## src/rtl/alu_pkg.sv

```systemverilog
// Shared definitions for the ALU micro-program sequencer:
// op encodings, instruction layout and FSM states.
package alu_pkg;

  typedef enum logic [2:0] {
    OP_ADD = 3'b000,
    OP_SUB = 3'b001,
    OP_AND = 3'b010,
    OP_OR  = 3'b011,
    OP_XOR = 3'b100,
    OP_NOT = 3'b101,
    OP_SHL = 3'b110,
    OP_SHR = 3'b111
  } op_e;

  localparam int INS_W    = 8;
  localparam int STOP_BIT = 7;
  localparam int OP_MSB   = 6;
  localparam int OP_LSB   = 4;
  localparam int IMM_MSB  = 3;
  localparam int IMM_LSB  = 0;

  // Packed view matching the field positions above.
  typedef struct packed {
    logic       stop;
    op_e        op;
    logic [3:0] imm;
  } instr_t;

  typedef enum logic [1:0] {
    IDLE = 2'd0,
    EXEC = 2'd1,
    DONE = 2'd2
  } state_e;

endpackage

```

## src/rtl/alu_exec.sv

```systemverilog
// Combinational ALU: y = a op b with zero/carry flags.
// Ports: a, b (W), op (op_e) in; y (W), zero, carry out.
module alu_exec
  import alu_pkg::*;
#(
  parameter int W = 4
) (
  input  logic [W-1:0] a,
  input  logic [W-1:0] b,
  input  op_e          op,
  output logic [W-1:0] y,
  output logic         zero,
  output logic         carry
);

  logic [W:0] wide;

  always_comb begin
    wide  = '0;
    y     = '0;
    carry = 1'b0;
    unique case (op)
      OP_ADD: begin
        wide  = {1'b0, a} + {1'b0, b};
        y     = wide[W-1:0];
        carry = wide[W];
      end
      OP_SUB: begin
        // bit W of the wide difference is the borrow
        wide  = {1'b0, a} - {1'b0, b};
        y     = wide[W-1:0];
        carry = wide[W];
      end
      OP_AND: y = a & b;
      OP_OR:  y = a | b;
      OP_XOR: y = a ^ b;
      OP_NOT: y = ~a;
      OP_SHL: y = {a[W-2:0], 1'b0};
      OP_SHR: y = {1'b0, a[W-1:1]};
      default: y = '0;
    endcase
  end

  assign zero = (y == '0);

endmodule

```

## src/rtl/alu_seq_ctrl.sv

```systemverilog
// Micro-program sequencer: runs ACC <= ACC op IMM per cycle.
// Ports: program write, start/len/acc_init, hold; busy/done/err, acc/zero/carry.
module alu_seq_ctrl
  import alu_pkg::*;
#(
  parameter int DEPTH = 8,
  parameter int W     = 4,
  localparam int AW   = $clog2(DEPTH),
  localparam int LW   = AW + 1
) (
  input  logic          clk,
  input  logic          rst_n,
  input  logic          prog_we,
  input  logic [AW-1:0] prog_addr,
  input  logic [7:0]    prog_data,
  input  logic          start,
  input  logic [LW-1:0] start_len,
  input  logic [W-1:0]  acc_init,
  input  logic          hold,
  output logic          busy,
  output logic          done,
  output logic          err,
  output logic [W-1:0]  acc,
  output logic          zero,
  output logic          carry
);

  state_e        state_q;
  logic [AW-1:0] pc_q;
  logic [LW-1:0] len_q;
  logic [W-1:0]  acc_q;
  logic          zero_q;
  logic          carry_q;
  logic          err_q;
  instr_t        mem_q [DEPTH];

  instr_t        cur;
  logic [W-1:0]  y_d;
  logic          zero_d;
  logic          carry_d;
  logic          len_ok;
  logic          last;

  assign cur = mem_q[pc_q];

  alu_exec #(.W(W)) u_alu (
    .a     (acc_q),
    .b     (cur.imm),
    .op    (cur.op),
    .y     (y_d),
    .zero  (zero_d),
    .carry (carry_d)
  );

  assign len_ok = (start_len != '0) &&
                  (start_len <= LW'(DEPTH));
  assign last   = ({1'b0, pc_q} == (len_q - LW'(1)));

  always_ff @(posedge clk or negedge rst_n) begin
    if (!rst_n) begin
      state_q <= IDLE;
      pc_q    <= '0;
      len_q   <= '0;
      acc_q   <= '0;
      zero_q  <= 1'b0;
      carry_q <= 1'b0;
      err_q   <= 1'b0;
      for (int i = 0; i < DEPTH; i++) begin
        mem_q[i] <= '0;
      end
    end else begin
      err_q <= 1'b0;
      // writes land in IDLE/DONE only; a same-cycle
      // start still sees the new slot on its first read
      if (prog_we && (state_q != EXEC)) begin
        mem_q[prog_addr] <= instr_t'(prog_data);
      end
      unique case (state_q)
        IDLE: begin
          if (start) begin
            if (len_ok) begin
              state_q <= EXEC;
              acc_q   <= acc_init;
              pc_q    <= '0;
              len_q   <= start_len;
              zero_q  <= 1'b0;
              carry_q <= 1'b0;
            end else begin
              err_q <= 1'b1;
            end
          end
        end
        EXEC: begin
          if (!hold) begin
            acc_q   <= y_d;
            zero_q  <= zero_d;
            carry_q <= carry_d;
            if (last || (cur.stop && zero_d)) begin
              state_q <= DONE;
            end else begin
              pc_q <= pc_q + AW'(1);
            end
          end
        end
        DONE: state_q <= IDLE;
        default: state_q <= IDLE;
      endcase
    end
  end

  assign busy  = (state_q == EXEC);
  assign done  = (state_q == DONE);
  assign err   = err_q;
  assign acc   = acc_q;
  assign zero  = zero_q;
  assign carry = carry_q;

endmodule

```

## config.mk

```make
export PLATFORM = asap7
export DESIGN_NAME = alu_seq_ctrl
export DESIGN_NICKNAME = d
export VERILOG_FILES = /design/src/rtl/alu_pkg.sv /design/src/rtl/alu_exec.sv /design/src/rtl/alu_seq_ctrl.sv
export SDC_FILE = /design/constraint.sdc
export NUM_CORES = 1
export LEC_CHECK = 0
export BUFFER_PORTS_ARGS = -buffer_cell BUFx3_ASAP7_75t_R
export CORE_ASPECT_RATIO = 0.8
export CORE_UTILIZATION = 45
export CORNER = WC
export DETAILED_ROUTE_END_ITERATION = 12
export GPL_ROUTABILITY_DRIVEN = 0
export PLACE_DENSITY = 0.66
export SLEW_MARGIN = 20
export SYNTH_ARGS = -nofsm -noshare
export SYNTH_HDL_FRONTEND = slang
export SYNTH_SLANG_ARGS = --single-unit
```

## constraint.sdc

```tcl
# times in ps, capacitances in fF
create_clock -name clk -period 768 [get_ports clk]
set_clock_uncertainty 15 [all_clocks]
set_input_delay 76.8 -clock clk [delete_from_list [all_inputs] [get_ports clk]]
set_output_delay 76.8 -clock clk [all_outputs]
set_load 0.5 [all_outputs]
```

# Word-level counts from Yosys, hierarchy flattened
# Index checks and enable logic that the tools add are counted.
[classes]
n_eq_ne = 16
magnitude_cmp = 4
n_bitwise = 6
n_mux = 31
addsub = 4
n_reduce_logical = 14
[ops]
columns = ["op", "n"]
rows = [
  ["64-bit bitwise mux", 1],
  ["4-bit case mux with 8 select lines", 1],
  ["8-bit binary-select mux with 3-bit select", 1],
  ["8-bit demux with 3-bit select", 1],
  ["8-bit two-way mux", 3],
  ["3-bit == test, second input constant", 4],
  ["3-bit two-way mux", 4],
  ["4-bit two-way mux", 3],
  ["4-bit >= comparator, second input constant", 2],
  ["2-bit two-way mux", 4],
  ["2-bit != test, second input constant", 4],
  ["3-bit inverter with 4-bit output", 2],
  ["4-bit case mux with 2 select lines", 1],
  ["4-bit AND reduction", 2],
  ["1-bit two-way mux", 7],
  ["3-bit by 2-bit == test with 1-bit output, second input constant", 2],
  ["1-bit case mux with 2 select lines", 3],
  ["3-bit case mux with 2 select lines", 1],
  ["4-bit by 4-bit adder with 5-bit output", 1],
  ["5-bit AND reduction", 1],
  ["4-bit by 4-bit subtractor with 5-bit output", 1],
  ["4-bit bitwise AND", 1],
  ["3-bit by 4-bit == test with 1-bit output", 1],
  ["4-bit less-or-equal comparator, second input constant", 1],
  ["19 further kinds", 23],
]
[word_totals]
reg_bits = 80
output_inout_bits = 9
elab_cells = 106

# Logic depth before layout (Yosys ltp)
# Gate-level depths: netlist (run 1).
[depth]
word_depth = 12
depth_mapped = 19
ltp_nobuf = 15

# Hierarchy
# Synthesis (run 1) repeated with hierarchy kept, for this count alone.
[unflattened]
hier_cells = 526
hier_area_um2 = 71.180
[by_module_without_submodules]
columns = ["mod", "area_each_um2", "cells_per_inst", "instances", "seq_area_each_um2"]
rows = [
  ["alu_seq_ctrl", 62.300, 444, 1, 30.326],
  ["alu_exec", 8.879, 82, 1, 0.000],
]

# Worst setup path after synthesis (run 1)
# No wires, ideal clock.
[synth_timing]
path_type = "register to register"
startpoint = "register pc_q[1]"
endpoint = "register pc_q[1]"
path_slack_ps = -88.6
n_path_buf = 4
arrival_time_ps = 830.7
setup_ps = 10.9
required_time_ps = 742.1
stages_incl_launch_ff = 20
period_less_slack_ps = 856.6
path_cell_list = "DFFASRHQNx1 BUFx12f BUFx4f BUFx2 NAND2x1 OA211x2 OR3x1 AND2x2 NAND2x1 FAx1 INVx1 FAx1 XOR2x2 XNOR2x2 OA21x2 OA21x2 AND4x1 OR4x1 AO32x1 BUFx3"
[synth_between]
elab_chain_cells = 11
word_cells_on_any_way = 28
[synth_lines]
columns = ["item", "line_no", "text"]
rows = [
  ["start, declared", "alu_seq_ctrl.sv:29", "logic [AW-1:0] pc_q;"],
  ["start signal, assigned", "alu_seq_ctrl.sv:101", "pc_q <= pc_q + AW'(1);"],
  ["3-bit inverter with 4-bit output (not written as such)", "alu_seq_ctrl.sv:44", "assign cur = mem_q[pc_q];"],
  ["8-bit binary-select mux with 3-bit select", "alu_seq_ctrl.sv:44", ""],
  ["8-bit two-way mux (not written as such) (2 in a row)", "alu_seq_ctrl.sv:44", ""],
  ["4-bit by 4-bit subtractor with 5-bit output, or another cell as far along", "alu_exec.sv:30", "wide = {1'b0, a} - {1'b0, b};"],
  ["4-bit case mux with 8 select lines", "alu_exec.sv:22", "unique case (op)"],
  ["4-bit logical NOT", "alu_exec.sv:44", "assign zero = (y == '0);"],
  ["1-bit logical AND", "alu_seq_ctrl.sv:98", "if (last || (cur.stop && zero_d)) begin"],
  ["1-bit logical OR", "alu_seq_ctrl.sv:98", ""],
  ["2-bit != test (no source line)", "-", ""],
  ["5-bit AND reduction (no source line)", "-", ""],
]
# Parallel ways exist; a longest one is shown, timed or not. The select of a mux whose other input is x is not followed.
# A chain may end at the register's enable or synchronous reset.

# Worst setup path in the final report (run 1)
[layout_timing]
startpoint = "register pc_q[1]"
endpoint = "register pc_q[0]"
[layout_between]
elab_chain_cells = 11
word_cells_on_any_way = 24
[layout_lines]
columns = ["item", "line_no"]
rows = [
  ["3-bit inverter with 4-bit output (not written as such)", "alu_seq_ctrl.sv:44"],
  ["8-bit binary-select mux with 3-bit select", "alu_seq_ctrl.sv:44"],
  ["8-bit two-way mux (not written as such) (2 in a row)", "alu_seq_ctrl.sv:44"],
  ["4-bit by 4-bit subtractor with 5-bit output, or another cell as far along", "alu_exec.sv:30"],
  ["4-bit case mux with 8 select lines", "alu_exec.sv:22"],
  ["4-bit logical NOT", "alu_exec.sv:44"],
  ["1-bit logical AND", "alu_seq_ctrl.sv:98"],
  ["1-bit logical OR (*)", "alu_seq_ctrl.sv:98"],
  ["2-bit != test (no source line) (*)", "-"],
  ["5-bit AND reduction (no source line) (*)", "-"],
]
# Mark *: on every way between the ends. The rest lies on a longest branch, timed or not. The select of a mux whose other input is x is not followed.

==> impl_metrics.env, run 1 <==
export IMPL_tightest_slew_ps=238
export IMPL_dr_first_iter_drc_count=160
export IMPL_peakVddDrop_mv=3.38
export IMPL_setup_slack_ps=1.26
export IMPL_final_max_slew_viol_count=0
export IMPL_path_cells="BUFx6f > NAND2x1 > OA211x2 > OR3x1 > AND2x4 > NAND2x2 > FAx1 > INVx1 > FAx1 > XOR2x2 > XNOR2x2 > OA21x2 > OA21x2 > AND5x2 > OR4x1 > OAI21x1"
export IMPL_io_pins=33
export IMPL_start_kind="flip-flop"
export IMPL_seq_area_um2=30.3
export IMPL_grt_pass1_vias=4589
export IMPL_yosysTopAreaCell="DFFASRHQNx1"
export IMPL_hp_class="in2reg"
export IMPL_cts_root_buf="BUFx4"
export IMPL_crit_arrival_ps=818
export IMPL_clk_pin_slew_ps=38
export IMPL_crit_required_ps=819
export IMPL_crit_type="reg2reg"
export IMPL_synth_main_ff_cell="DFFASRHQNx1"
export IMPL_rr_endpoint="pc_q[0]$_DFFE_PN0P_"
export IMPL_grt_usage_pct=8.58
export IMPL_coreArea_um2=155
export IMPL_initial_core_util_pct=46.1
export IMPL_clock_sinks=80
export IMPL_netlist_top_cells_area="DFFASRHQNx1 42%, AO21x1 10%, NOR2x1 8.6%"
export IMPL_die_x_um=16.1
export IMPL_cts_tree="done"
export IMPL_layout_common_cells="85 x AO21x1, 80 x DFFASRHQNx1, 80 x TIEHIx1"
export IMPL_max_cap_violations=0
export IMPL_layout_commonest_cell="AO21x1"
export IMPL_period_minus_slack_ps=767
export IMPL_synth_area_um2=71.6
export IMPL_htreeDepth=3
export IMPL_worstHoldStart="start_len[2]"
export IMPL_nNetsFinal=691
export IMPL_worst_hold_path_num_cells=3
export IMPL_port_buffers=32
export IMPL_dp_final_hpwl_mm=1.09
export IMPL_grt_max_degree=46
export IMPL_yosys_warnings=1
export IMPL_n_fill_cell=812
export IMPL_cts_buffers=9
export IMPL_synth_seq_cells=80
export IMPL_synth_top_area_share_pct=42.4
export IMPL_clock_latency_ps=94
export IMPL_drc=0
export IMPL_die_h_um=13.3
export IMPL_p_leak_nw=777
export IMPL_hold_end="len_q[2]$_DFFE_PN0P_"
export IMPL_reg2reg_slack_ps=1
export IMPL_critPathCaptureType="flip-flop"
export IMPL_r2r_start="pc_q[1]$_DFFE_PN0P_"
export IMPL_power_total_uw=756
export IMPL_cts_buffer_depth=2
export IMPL_grt_overflow_total=0
export IMPL_wl_per_cell_um=2.00
export IMPL_path_max_fanout=13
export IMPL_drt_pass1_iterations=4
export IMPL_grt_pass1_wl_mm=2.36
export IMPL_crit_path_top_delay_cell="DFFASRHQNx1"
export IMPL_ant_nets=0
export IMPL_r2r_cells=16
export IMPL_ys_seq_area_share_pct=42.4
export IMPL_powerDensity_mw_per_mm2=9020
export IMPL_wl_mm=1.50
export IMPL_syn2layout_area_growth_pct=17.1
export IMPL_num_rows=41
export IMPL_min_period_over_period_pct=99.8
export IMPL_slowest_delay_ps=103
export IMPL_max_freq_ghz=1.30
export IMPL_drive_gt1_share_pct=27.4
export IMPL_syn_avg_cell_area_um2=0.138
export IMPL_rsz0062_at_grt="yes"
export IMPL_finish_utilization_pct=53.9
export IMPL_setup_violations=0
export IMPL_die_area_um2=214
export IMPL_slew_headroom_pct=25.5
export IMPL_vias=5205
export IMPL_status="finished, final reports clean"
export IMPL_ys_types=44
export IMPL_multi_input_area_um2=36.1
export IMPL_via_per_inst=6.95
export IMPL_fin_hold_ws_ps=9.08
export IMPL_synthCells=519
export IMPL_hold_viol=0
export IMPL_diodes=0
export IMPL_pre_cts_slack_ps=3.65
export IMPL_synthArstFlopShare_pct=100
[per-layer routing]
layer | routed length, um | vias to the layer above | track usage (%) | part of all wire (%)
M7 | 0 | - | 0 | 0
M3 | 710 | 262 | 16.1 | 47
M1 | - | 1962 | - | -
M4 | 131 | 25 | 2.36 | 8.8
M2 | 622 | 2956 | 21.8 | 42
M5 | 31 | 0 | 2.07 | 2.1
M6 | 0 | 0 | 0 | 0
[cell usage after synthesis, types with 2 or more instances]
cell,instances
XOR2x2,2
AOI21x1,7
MAJx2,2
NAND2x2,2
AND4x1,6
OR4x1,5
AND2x2,20
OAI22x1,3
BUFx12f,3
BUFx3,3
AO22x1,3
AO21x1,85
AND2x4,2
AND3x1,20
XNOR2x2,6
OAI21x1,2
BUFx4f,2
NOR3x1,2
NOR2x1,70
BUFx2,19
AO32x1,3
AOI221x1,3
DFFASRHQNx1,80
INVx1,48
AOI211x1,4
NAND2x1,42
FAx1,4
OA21x2,9
OA211x2,31
OR3x1,17
[worst max path at each step]
stage / startpoint / end / slack, ps / cells after the start
6_report: pc_q[1]$_DFFE_PN0P_ / pc_q[0]$_DFFE_PN0P_ / 1 / 16
5_1_grt: pc_q[1]$_DFFE_PN0P_ / pc_q[0]$_DFFE_PN0P_ / -24 / 16
4_1_cts: pc_q[1]$_DFFE_PN0P_ / pc_q[0]$_DFFE_PN0P_ / 0.9 / 16
3_5_place_dp: pc_q[1]$_DFFE_PN0P_ / pc_q[2]$_DFFE_PN0P_ / 4 / 12
3_3_place_gp: pc_q[1]$_DFFE_PN0P_ / pc_q[2]$_DFFE_PN0P_ / 8 / 12
2_1_floorplan: pc_q[1]$_DFFE_PN0P_ / pc_q[1]$_DFFE_PN0P_ / -39 / 18
[kinds of logic (layout without fill, tap and decap cells)]
kind of cell	after synthesis	count (layout)	share of synthesized area (%)
xor+xnor	8	8	1.79
buf+inv	80	149	7.37
compound gates	153	153	22.4
other cells	1	80	0.0611
fa+ha+maj	6	6	1.51
simple gates	191	191	24.5
flops	80	80	42.4
[flip-flops by register name (all words and copies together) (netlist names)]
signal	count
zero	1
err	1
mem_q	64
acc	4
state_q	2
pc_q	3
len_q	4
carry	1
[layout make-up]
| type | count | share of cell area [%] |
|---|---|---|
| clock buffers | 12 | 1.72 |
| clock inverters | 3 | 0.365 |
| inverters | 52 | 2.96 |
| multi-input cells | 358 | 43.0 |
| flip-flops and latches | 80 | 36.2 |
| well taps | 82 | 2.85 |
| tie cells | 80 | 4.17 |
| repair buffers | 82 | 8.73 |
[worst max-delay path, delay by kind of cell (launching register included)]
| kind | cells | cell delay (ps) |
|---|---|---|
| adder cells (fa/ha/maj) | 2 | 69 |
| flip-flops | 1 | 103 |
| buffers and inverters | 2 | 74 |
| AND/OR/NAND/NOR | 6 | 222 |
| XOR/XNOR | 2 | 116 |
| AO/OA/AOI/OAI | 4 | 136 |
[repair_timing]
action,in CTS,in global routing
hold buffers,7,3
pin swaps,0,2
cloned,0,0
gates resized for setup,1,2
setup buffers,0,2
setup endpoints to repair,1,6
endpoints found under the hold margin,43,10
[where the power goes]
group	internal [mW]	switching, mW	total, mW
Combinational	0.254	0.229	0.484
Clock	0.0287	0.0337	0.0625
Sequential	0.167	0.0424	0.209
[stage by stage]
| step | TNS, ps | std cells | cell area [um^2] |
|---|---|---|---|
| 4_1_cts | 0 | 734 | 82.2 |
| 2_1_floorplan | -66.0 | 598 | 75.5 |
| 3_5_place_dp | 0 | 712 | 79.9 |
| 6_report | 0 | 749 | 83.8 |
| 3_3_place_gp | 0 | 712 | 79.9 |
| 5_1_grt | -107 | 749 | 83.8 |
Power figures use the tool's default switching activity.
==> inputs of run 2 (changes only) <==
==> constraint.sdc (replaced) <==
# times in ps, capacitances in fF
create_clock -name clk -period 768 [get_ports clk]
set_clock_uncertainty 15 [all_clocks]
set_input_delay 153.6 -clock clk [delete_from_list [all_inputs] [get_ports clk]]
set_output_delay 153.6 -clock clk [all_outputs]
set_load 0.5 [all_outputs]
==> run 2 against run 1 <==
The flow now finishes with violations (setup timing); hold slack better by 61 ps; non-clock buffer count fell by 11; global-route usage is 0.12 points lower; routed wire length shrank 1.9%; flip-flop and latch count is the same; clock-buffer cell count unchanged; setup slack lost 3.5 ps.
==> impl_metrics.env, run 2 (same netlist as run 1, synthesis figures left out) <==
export IMPL_status="finished with violations"
export IMPL_violations="setup timing"
export IMPL_path_max_fanout=13
export IMPL_critPathCaptureType="flip-flop"
export IMPL_cts_buffer_depth=2
export IMPL_max_cap_violations=0
export IMPL_setup_slack_ps=-2.24
export IMPL_seq_area_um2=30.3
export IMPL_crit_required_ps=819
export IMPL_rr_endpoint="pc_q[0]$_DFFE_PN0P_"
export IMPL_dr_first_iter_drc_count=109
export IMPL_tightest_slew_ps=232
export IMPL_period_minus_slack_ps=770
export IMPL_largest_reg_flops=64
export IMPL_start_kind="flip-flop"
export IMPL_syn2layout_area_growth_pct=15.9
export IMPL_multi_input_area_um2=36.1
export IMPL_powerDensity_mw_per_mm2=9030
export IMPL_fin_cells=738
export IMPL_die_h_um=13.3
export IMPL_setup_worst_path_end="pc_q[0]$_DFFE_PN0P_"
export IMPL_slew_headroom_pct=27.4
export IMPL_p_sw_uw=302
export IMPL_die_area_um2=214
export IMPL_ant_nets=0
export IMPL_rsz0062_at_grt="yes"
export IMPL_final_max_slew_viol_count=0
export IMPL_drt_pass1_iterations=4
export IMPL_p_int_uw=447
export IMPL_crit_type="reg2reg"
export IMPL_drc=0
export IMPL_nNetsFinal=680
export IMPL_diodes=0
export IMPL_setup_violations=1
export IMPL_r2r_cells=16
export IMPL_dp_final_hpwl_mm=1.08
export IMPL_htreeDepth=3
export IMPL_clk_pin_slew_ps=37
export IMPL_p_leak_nw=764
export IMPL_min_period_over_period_pct=100
export IMPL_p_seq_share_pct=27.9
export IMPL_clkPwrFrac_pct=8.3
export IMPL_hp_class="in2async"
export IMPL_coreArea_um2=155
export IMPL_initial_core_util_pct=46.1
export IMPL_grt_overflow_total=0
export IMPL_swShare_pct=40.3
export IMPL_max_freq_ghz=1.30
export IMPL_cts_hold_fix_buffers=0
export IMPL_crit_start="pc_q[1]$_DFFE_PN0P_"
export IMPL_r2r_start="pc_q[1]$_DFFE_PN0P_"
export IMPL_vias=5138
export IMPL_regMostFlops="mem_q"
export IMPL_cts_root_buf="BUFx4"
export IMPL_post_dp_cell_area_um2=79.9
export IMPL_num_rows=41
export IMPL_cts_buffers=9
export IMPL_cts_tree="done"
export IMPL_dp_cells=712
export IMPL_port_buffers=32
export IMPL_grt_usage_pct=8.46
export IMPL_clock_sinks=80
export IMPL_drive_gt1_share_pct=26.1
export IMPL_grt_pass1_vias=4605
export IMPL_grt_pass1_wl_mm=2.33
export IMPL_fin_tns_setup_ps=-2.24
export IMPL_wl_mm=1.47
export IMPL_stdcell_area_um2=83.0
export IMPL_clock_latency_ps=96
export IMPL_p_comb_share_pct=63.8
export IMPL_n_fill_cell=809
export IMPL_crit_arrival_ps=822
export IMPL_reg2reg_slack_ps=-2
export IMPL_wl_per_cell_um=1.99
export IMPL_peakVddDrop_mv=2.79
export IMPL_via_per_inst=6.96
export IMPL_finish_utilization_pct=53.4
export IMPL_grt_max_degree=44
export IMPL_hold_viol=0
export IMPL_layout_commonest_cell="AO21x1"
export IMPL_layout_common_cells="85 x AO21x1, 80 x DFFASRHQNx1, 80 x TIEHIx1"
export IMPL_io_pins=33
export IMPL_die_x_um=16.1
-- run 2: cell types whose count changed in the layout (fill, tap and decap cells not counted), sizes merged --
cell	change
BUF	-11
-- run 2: worst max-delay path: stages (launching register included) --
cell,delay [ps]
DFFASRHQNx1,104
BUFx6f,45
NAND2x1,15
OA211x2,56
OR3x1,53
AND2x4,35
NAND2x2,16
FAx1,31
INVx1,30
FAx1,39
XOR2x2,64
XNOR2x2,52
OA21x2,36
OA21x2,31
AND5x2,44
OR4x1,59
OAI21x1,14
-- run 2: routing by layer --
layer,vias up,wire length (um),track usage (%)
M2,2871,607,21.6
M1,1939,-,-
M5,0,30,2.11
M3,297,685,15.5
M4,31,145,2.56
M7,-,0,0
M6,0,0,0
-- run 2: power groups by stage --
stage | clock network [mW] | registers (mW) | logic [mW]
2_1_floorplan | 0 | 0.205 | 0.407
3_3_place_gp | 0 | 0.211 | 0.470
3_5_place_dp | 0 | 0.212 | 0.473
4_1_cts | 0.0634 | 0.209 | 0.475
5_1_grt | 0.0668 | 0.212 | 0.501
6_report | 0.0624 | 0.209 | 0.478
-- run 2: area by class of cell --
cell class	count	area share, %
Clock buffer	12	1.74
Sequential cell	80	36.5
Multi-Input combinational cell	358	43.5
Clock inverter	3	0.369
Timing Repair Buffer	71	7.80
Tie cell	80	4.22
Tap cell	82	2.88
Inverter	52	2.97
-- run 2: how the worst min path moves through the flow --
stage	start	to	slack (ps)	cells after the start
floorplan	acc[0]$_DFFE_PN0P_	acc[0]$_DFFE_PN0P_	84	1
global placement	carry$_DFFE_PN0P_	carry$_DFFE_PN0P_	88	2
detailed placement	carry$_DFFE_PN0P_	carry$_DFFE_PN0P_	87	2
CTS	hold	state_q[0]$_DFFE_PN0P_	68	2
global route	hold	state_q[0]$_DFFE_PN0P_	64	2
finish	rst_n	mem_q[6]$_DFFE_PN0P_	70	1
-- run 2: timing repair --
action,in CTS,in global routing
setup buffers,1,0
pin swaps,0,1
setup endpoints to repair,2,5
resized for setup,1,0
-- run 2: per-stage QoR --
stage / setup slack [ps] / power, mW / hold slack (ps)
after global placement: 6.76 / 0.681 / 88.3
final: -2.24 / 0.749 / 70.1
after floorplan: -39.3 / 0.612 / 84.1
after global routing: -21.3 / 0.780 / 63.6
after CTS: 1.54 / 0.747 / 68.3
after detailed placement: 1.77 / 0.684 / 87.3
==> inputs of run 3 (changes only) <==
Settings changed: ABC_AREA set to 1, ABC_CLOCK_PERIOD_IN_PS set to 768, PLACE_DENSITY 0.66 to 0.76.
==> run 3 against run 2 <==
The flow still finishes with violations (setup timing); flip-flop and latch count stayed put; die area up 8.9%; core utilization shrank 0.57 points; largest power group unchanged; clock power up 11%.
==> impl_metrics.env, run 3 <==
export IMPL_drt_pass1_iterations=4
export IMPL_slew_headroom_pct=22.4
export IMPL_io_pins=33
export IMPL_p_leak_nw=838
export IMPL_crit_type="reg2reg"
export IMPL_regMostFlops="mem_q"
export IMPL_synth_top_area_share_pct=38.4
export IMPL_netlist_top_cells_area="DFFASRHQNx1 38%, NOR2x1 13%, AO21x1 8.2%"
export IMPL_ys_top_cells_by_count="118 x NOR2x1, 80 x DFFASRHQNx1, 74 x AO21x1, 63 x INVx1"
export IMPL_drive_gt1_share_pct=20.2
export IMPL_violations="setup timing"
export IMPL_cts_hold_fix_buffers=0
export IMPL_n_fill_cell=832
export IMPL_crit_required_ps=824
export IMPL_wl_per_cell_um=1.97
export IMPL_ys_seq_area_share_pct=38.4
export IMPL_cts_buffer_depth=2
export IMPL_syn2layout_area_growth_pct=14.4
export IMPL_cts_tree="done"
export IMPL_layout_commonest_cell="NOR2x1"
export IMPL_clock_latency_ps=96
export IMPL_max_cap_violations=0
export IMPL_crit_arrival_ps=834
export IMPL_grt_overflow_total=0
export IMPL_via_per_inst=6.76
export IMPL_diodes=0
export IMPL_synth_seq_cells=80
export IMPL_p_sw_uw=373
export IMPL_power_total_uw=804
export IMPL_drc=0
export IMPL_nNetsFinal=755
export IMPL_p_seq_share_pct=26.8
export IMPL_yosysTopAreaCell="DFFASRHQNx1"
export IMPL_num_rows=43
export IMPL_m4_length_um=207
export IMPL_wl_m3_um=755
export IMPL_clkPwrFrac_pct=8.6
export IMPL_synthCells=591
export IMPL_yosys_warnings=1
export IMPL_dr_first_iter_drc_count=147
export IMPL_grt_pass1_vias=5207
export IMPL_die_x_um=16.8
export IMPL_die_h_um=13.9
export IMPL_critPathCaptureType="flip-flop"
export IMPL_period_minus_slack_ps=778
export IMPL_grt_pass1_wl_mm=2.63
export IMPL_rsz0062_at_grt="yes"
export IMPL_max_freq_ghz=1.28
export IMPL_p_comb_share_pct=64.6
export IMPL_peakVddDrop_mv=3.18
export IMPL_cts_buffers=9
export IMPL_cts_root_buf="BUFx4"
export IMPL_die_area_um2=233
export IMPL_synth_main_ff_cell="DFFASRHQNx1"
export IMPL_setup_slack_ps=-10.5
export IMPL_grt_usage_pct=8.70
export IMPL_htreeDepth=3
export IMPL_final_max_slew_viol_count=0
export IMPL_clk_pin_slew_ps=37
export IMPL_initial_core_util_pct=46.2
export IMPL_ys_types=35
export IMPL_largest_reg_flops=64
export IMPL_vias=5528
export IMPL_syn_avg_cell_area_um2=0.134
export IMPL_grt_max_degree=42
export IMPL_fin_hold_ws_ps=63.0
export IMPL_finish_utilization_pct=52.8
export IMPL_start_kind="flip-flop"
export IMPL_layout_common_cells="118 x NOR2x1, 80 x DFFASRHQNx1, 80 x TIEHIx1"
export IMPL_powerDensity_mw_per_mm2=8900
export IMPL_synthArstFlopShare_pct=100
export IMPL_hp_class="in2async"
export IMPL_synth_most_common_cell="NOR2x1"
export IMPL_port_buffers=32
export IMPL_p_int_uw=430
export IMPL_path_max_fanout=17
export IMPL_min_period_over_period_pct=101
export IMPL_tightest_slew_ps=248
export IMPL_swShare_pct=46.4
export IMPL_dp_final_hpwl_mm=1.21
export IMPL_clock_sinks=80
export IMPL_coreArea_um2=171
export IMPL_wl_m2_um=629
export IMPL_status="finished with violations"
export IMPL_ant_nets=0
export IMPL_wl_mm=1.61
export IMPL_fin_tns_setup_ps=-32.8
export IMPL_pre_cts_slack_ps=-13.8
export IMPL_hold_viol=0
export IMPL_setup_violations=4
export IMPL_synth_area_um2=79.0
run 3: cell count changes in the layout (fill, tap and decap cells not counted), sizes merged, moves of 5 or more:
cell   before  now
OAI21       2   39
BUF        83   95
OA211      31    1
NAND3       0   20
NOR2       71  125
OR3        18    6
AND2       22    5
AND3       20   15
OA21        9   14
AOI21       7   32
AO21       85   74
OR2         1    6
INV        55   72
run 3: worst max-delay path: stages (launching register included):
cell and delay [ps]:
DFFASRHQNx1 107, BUFx3 41, BUFx6f 32, BUFx3 59
NOR2x1 36, INVx1 21, AOI21x1 22, OAI21x1 24
NAND2x2 48, NAND2x1 32, NOR2x1 35, INVx2 23
OAI22x1 26, NOR2x1 25, NAND2x1 31, NOR2x1 30
NAND2x1 24, OAI21x1 24, AOI21x1 42, NAND2x1 25
NAND2x1 23
run 3: power by group through the flow:
| stage | combinational (mW) | sequential [mW] | clock, mW |
|---|---|---|---|
| 2_1_floorplan | 0.437 | 0.208 | 0 |
| 3_3_place_gp | 0.485 | 0.217 | 0 |
| 3_5_place_dp | 0.493 | 0.217 | 0 |
| 4_1_cts | 0.511 | 0.215 | 0.0700 |
| 5_1_grt | 0.546 | 0.219 | 0.0727 |
| 6_report | 0.519 | 0.215 | 0.0694 |
run 3: metrics by stage:
step	std cells	area, um^2
after floorplan	670	82.8
final	818	90.4
after global placement	787	86.8
after CTS	808	89.2
after global routing	818	90.4
after detailed placement	787	86.8
run 3: path summary, 6_finish.rpt:
| path | startpoint | endpoint | slack [ps] | cells past startpoint |
|---|---|---|---|---|
| hold / removal | rst_n | acc[3]$_DFFE_PN0P_ | 63 | 1 |
| min in group clk | start | err$_DFF_PN0_ | 65 | 2 |
| setup / recovery | pc_q[1]$_DFFE_PN0P_ | pc_q[1]$_DFFE_PN0P_ | -10 | 20 |
| max in group asynchronous | rst_n | mem_q[12]$_DFFE_PN0P_ | 504 | 2 |
| hold reg to reg | zero$_DFFE_PN0P_ | zero$_DFFE_PN0P_ | 86 | 2 |
| setup reg to reg | pc_q[1]$_DFFE_PN0P_ | pc_q[1]$_DFFE_PN0P_ | -10 | 20 |
run 3: repair_timing:
action	CTS	global route
setup buffers	4	5
pin swaps	16	11
gates cloned	1	0
hold endpoints to repair	0	0
gates resized for setup	6	4
endpoints found under the setup margin	4	6
run 3: metal layers:
metal	GRT usage (%)	up-vias	part of all wire [%]
M1	-	2095	-
M2	22.2	3006	39
M3	16.3	400	47
M4	2.70	27	13
M5	1.38	0	1.2
M6	0	0	0
M7	0	-	0
run 3: cell families after synthesis:
logic type,synth area share (%)
other cells,0.0553
compound gates,23.2
simple gates,27.7
buf+inv,9.26
flops,38.4
xor+xnor,0.406
fa+ha+maj,1.03
run 3: cell type report:
class	instances	area (um^2)	area share, %
clock inverter	2	0.190	0.210
clock buffer	14	1.81	2.00
multi-input combinational	405	41.5	45.9
tap	86	2.51	2.77
inverter	70	3.34	3.69
timing repair buffer	81	7.26	8.03
tie	80	3.50	3.87
sequential	80	30.3	33.5
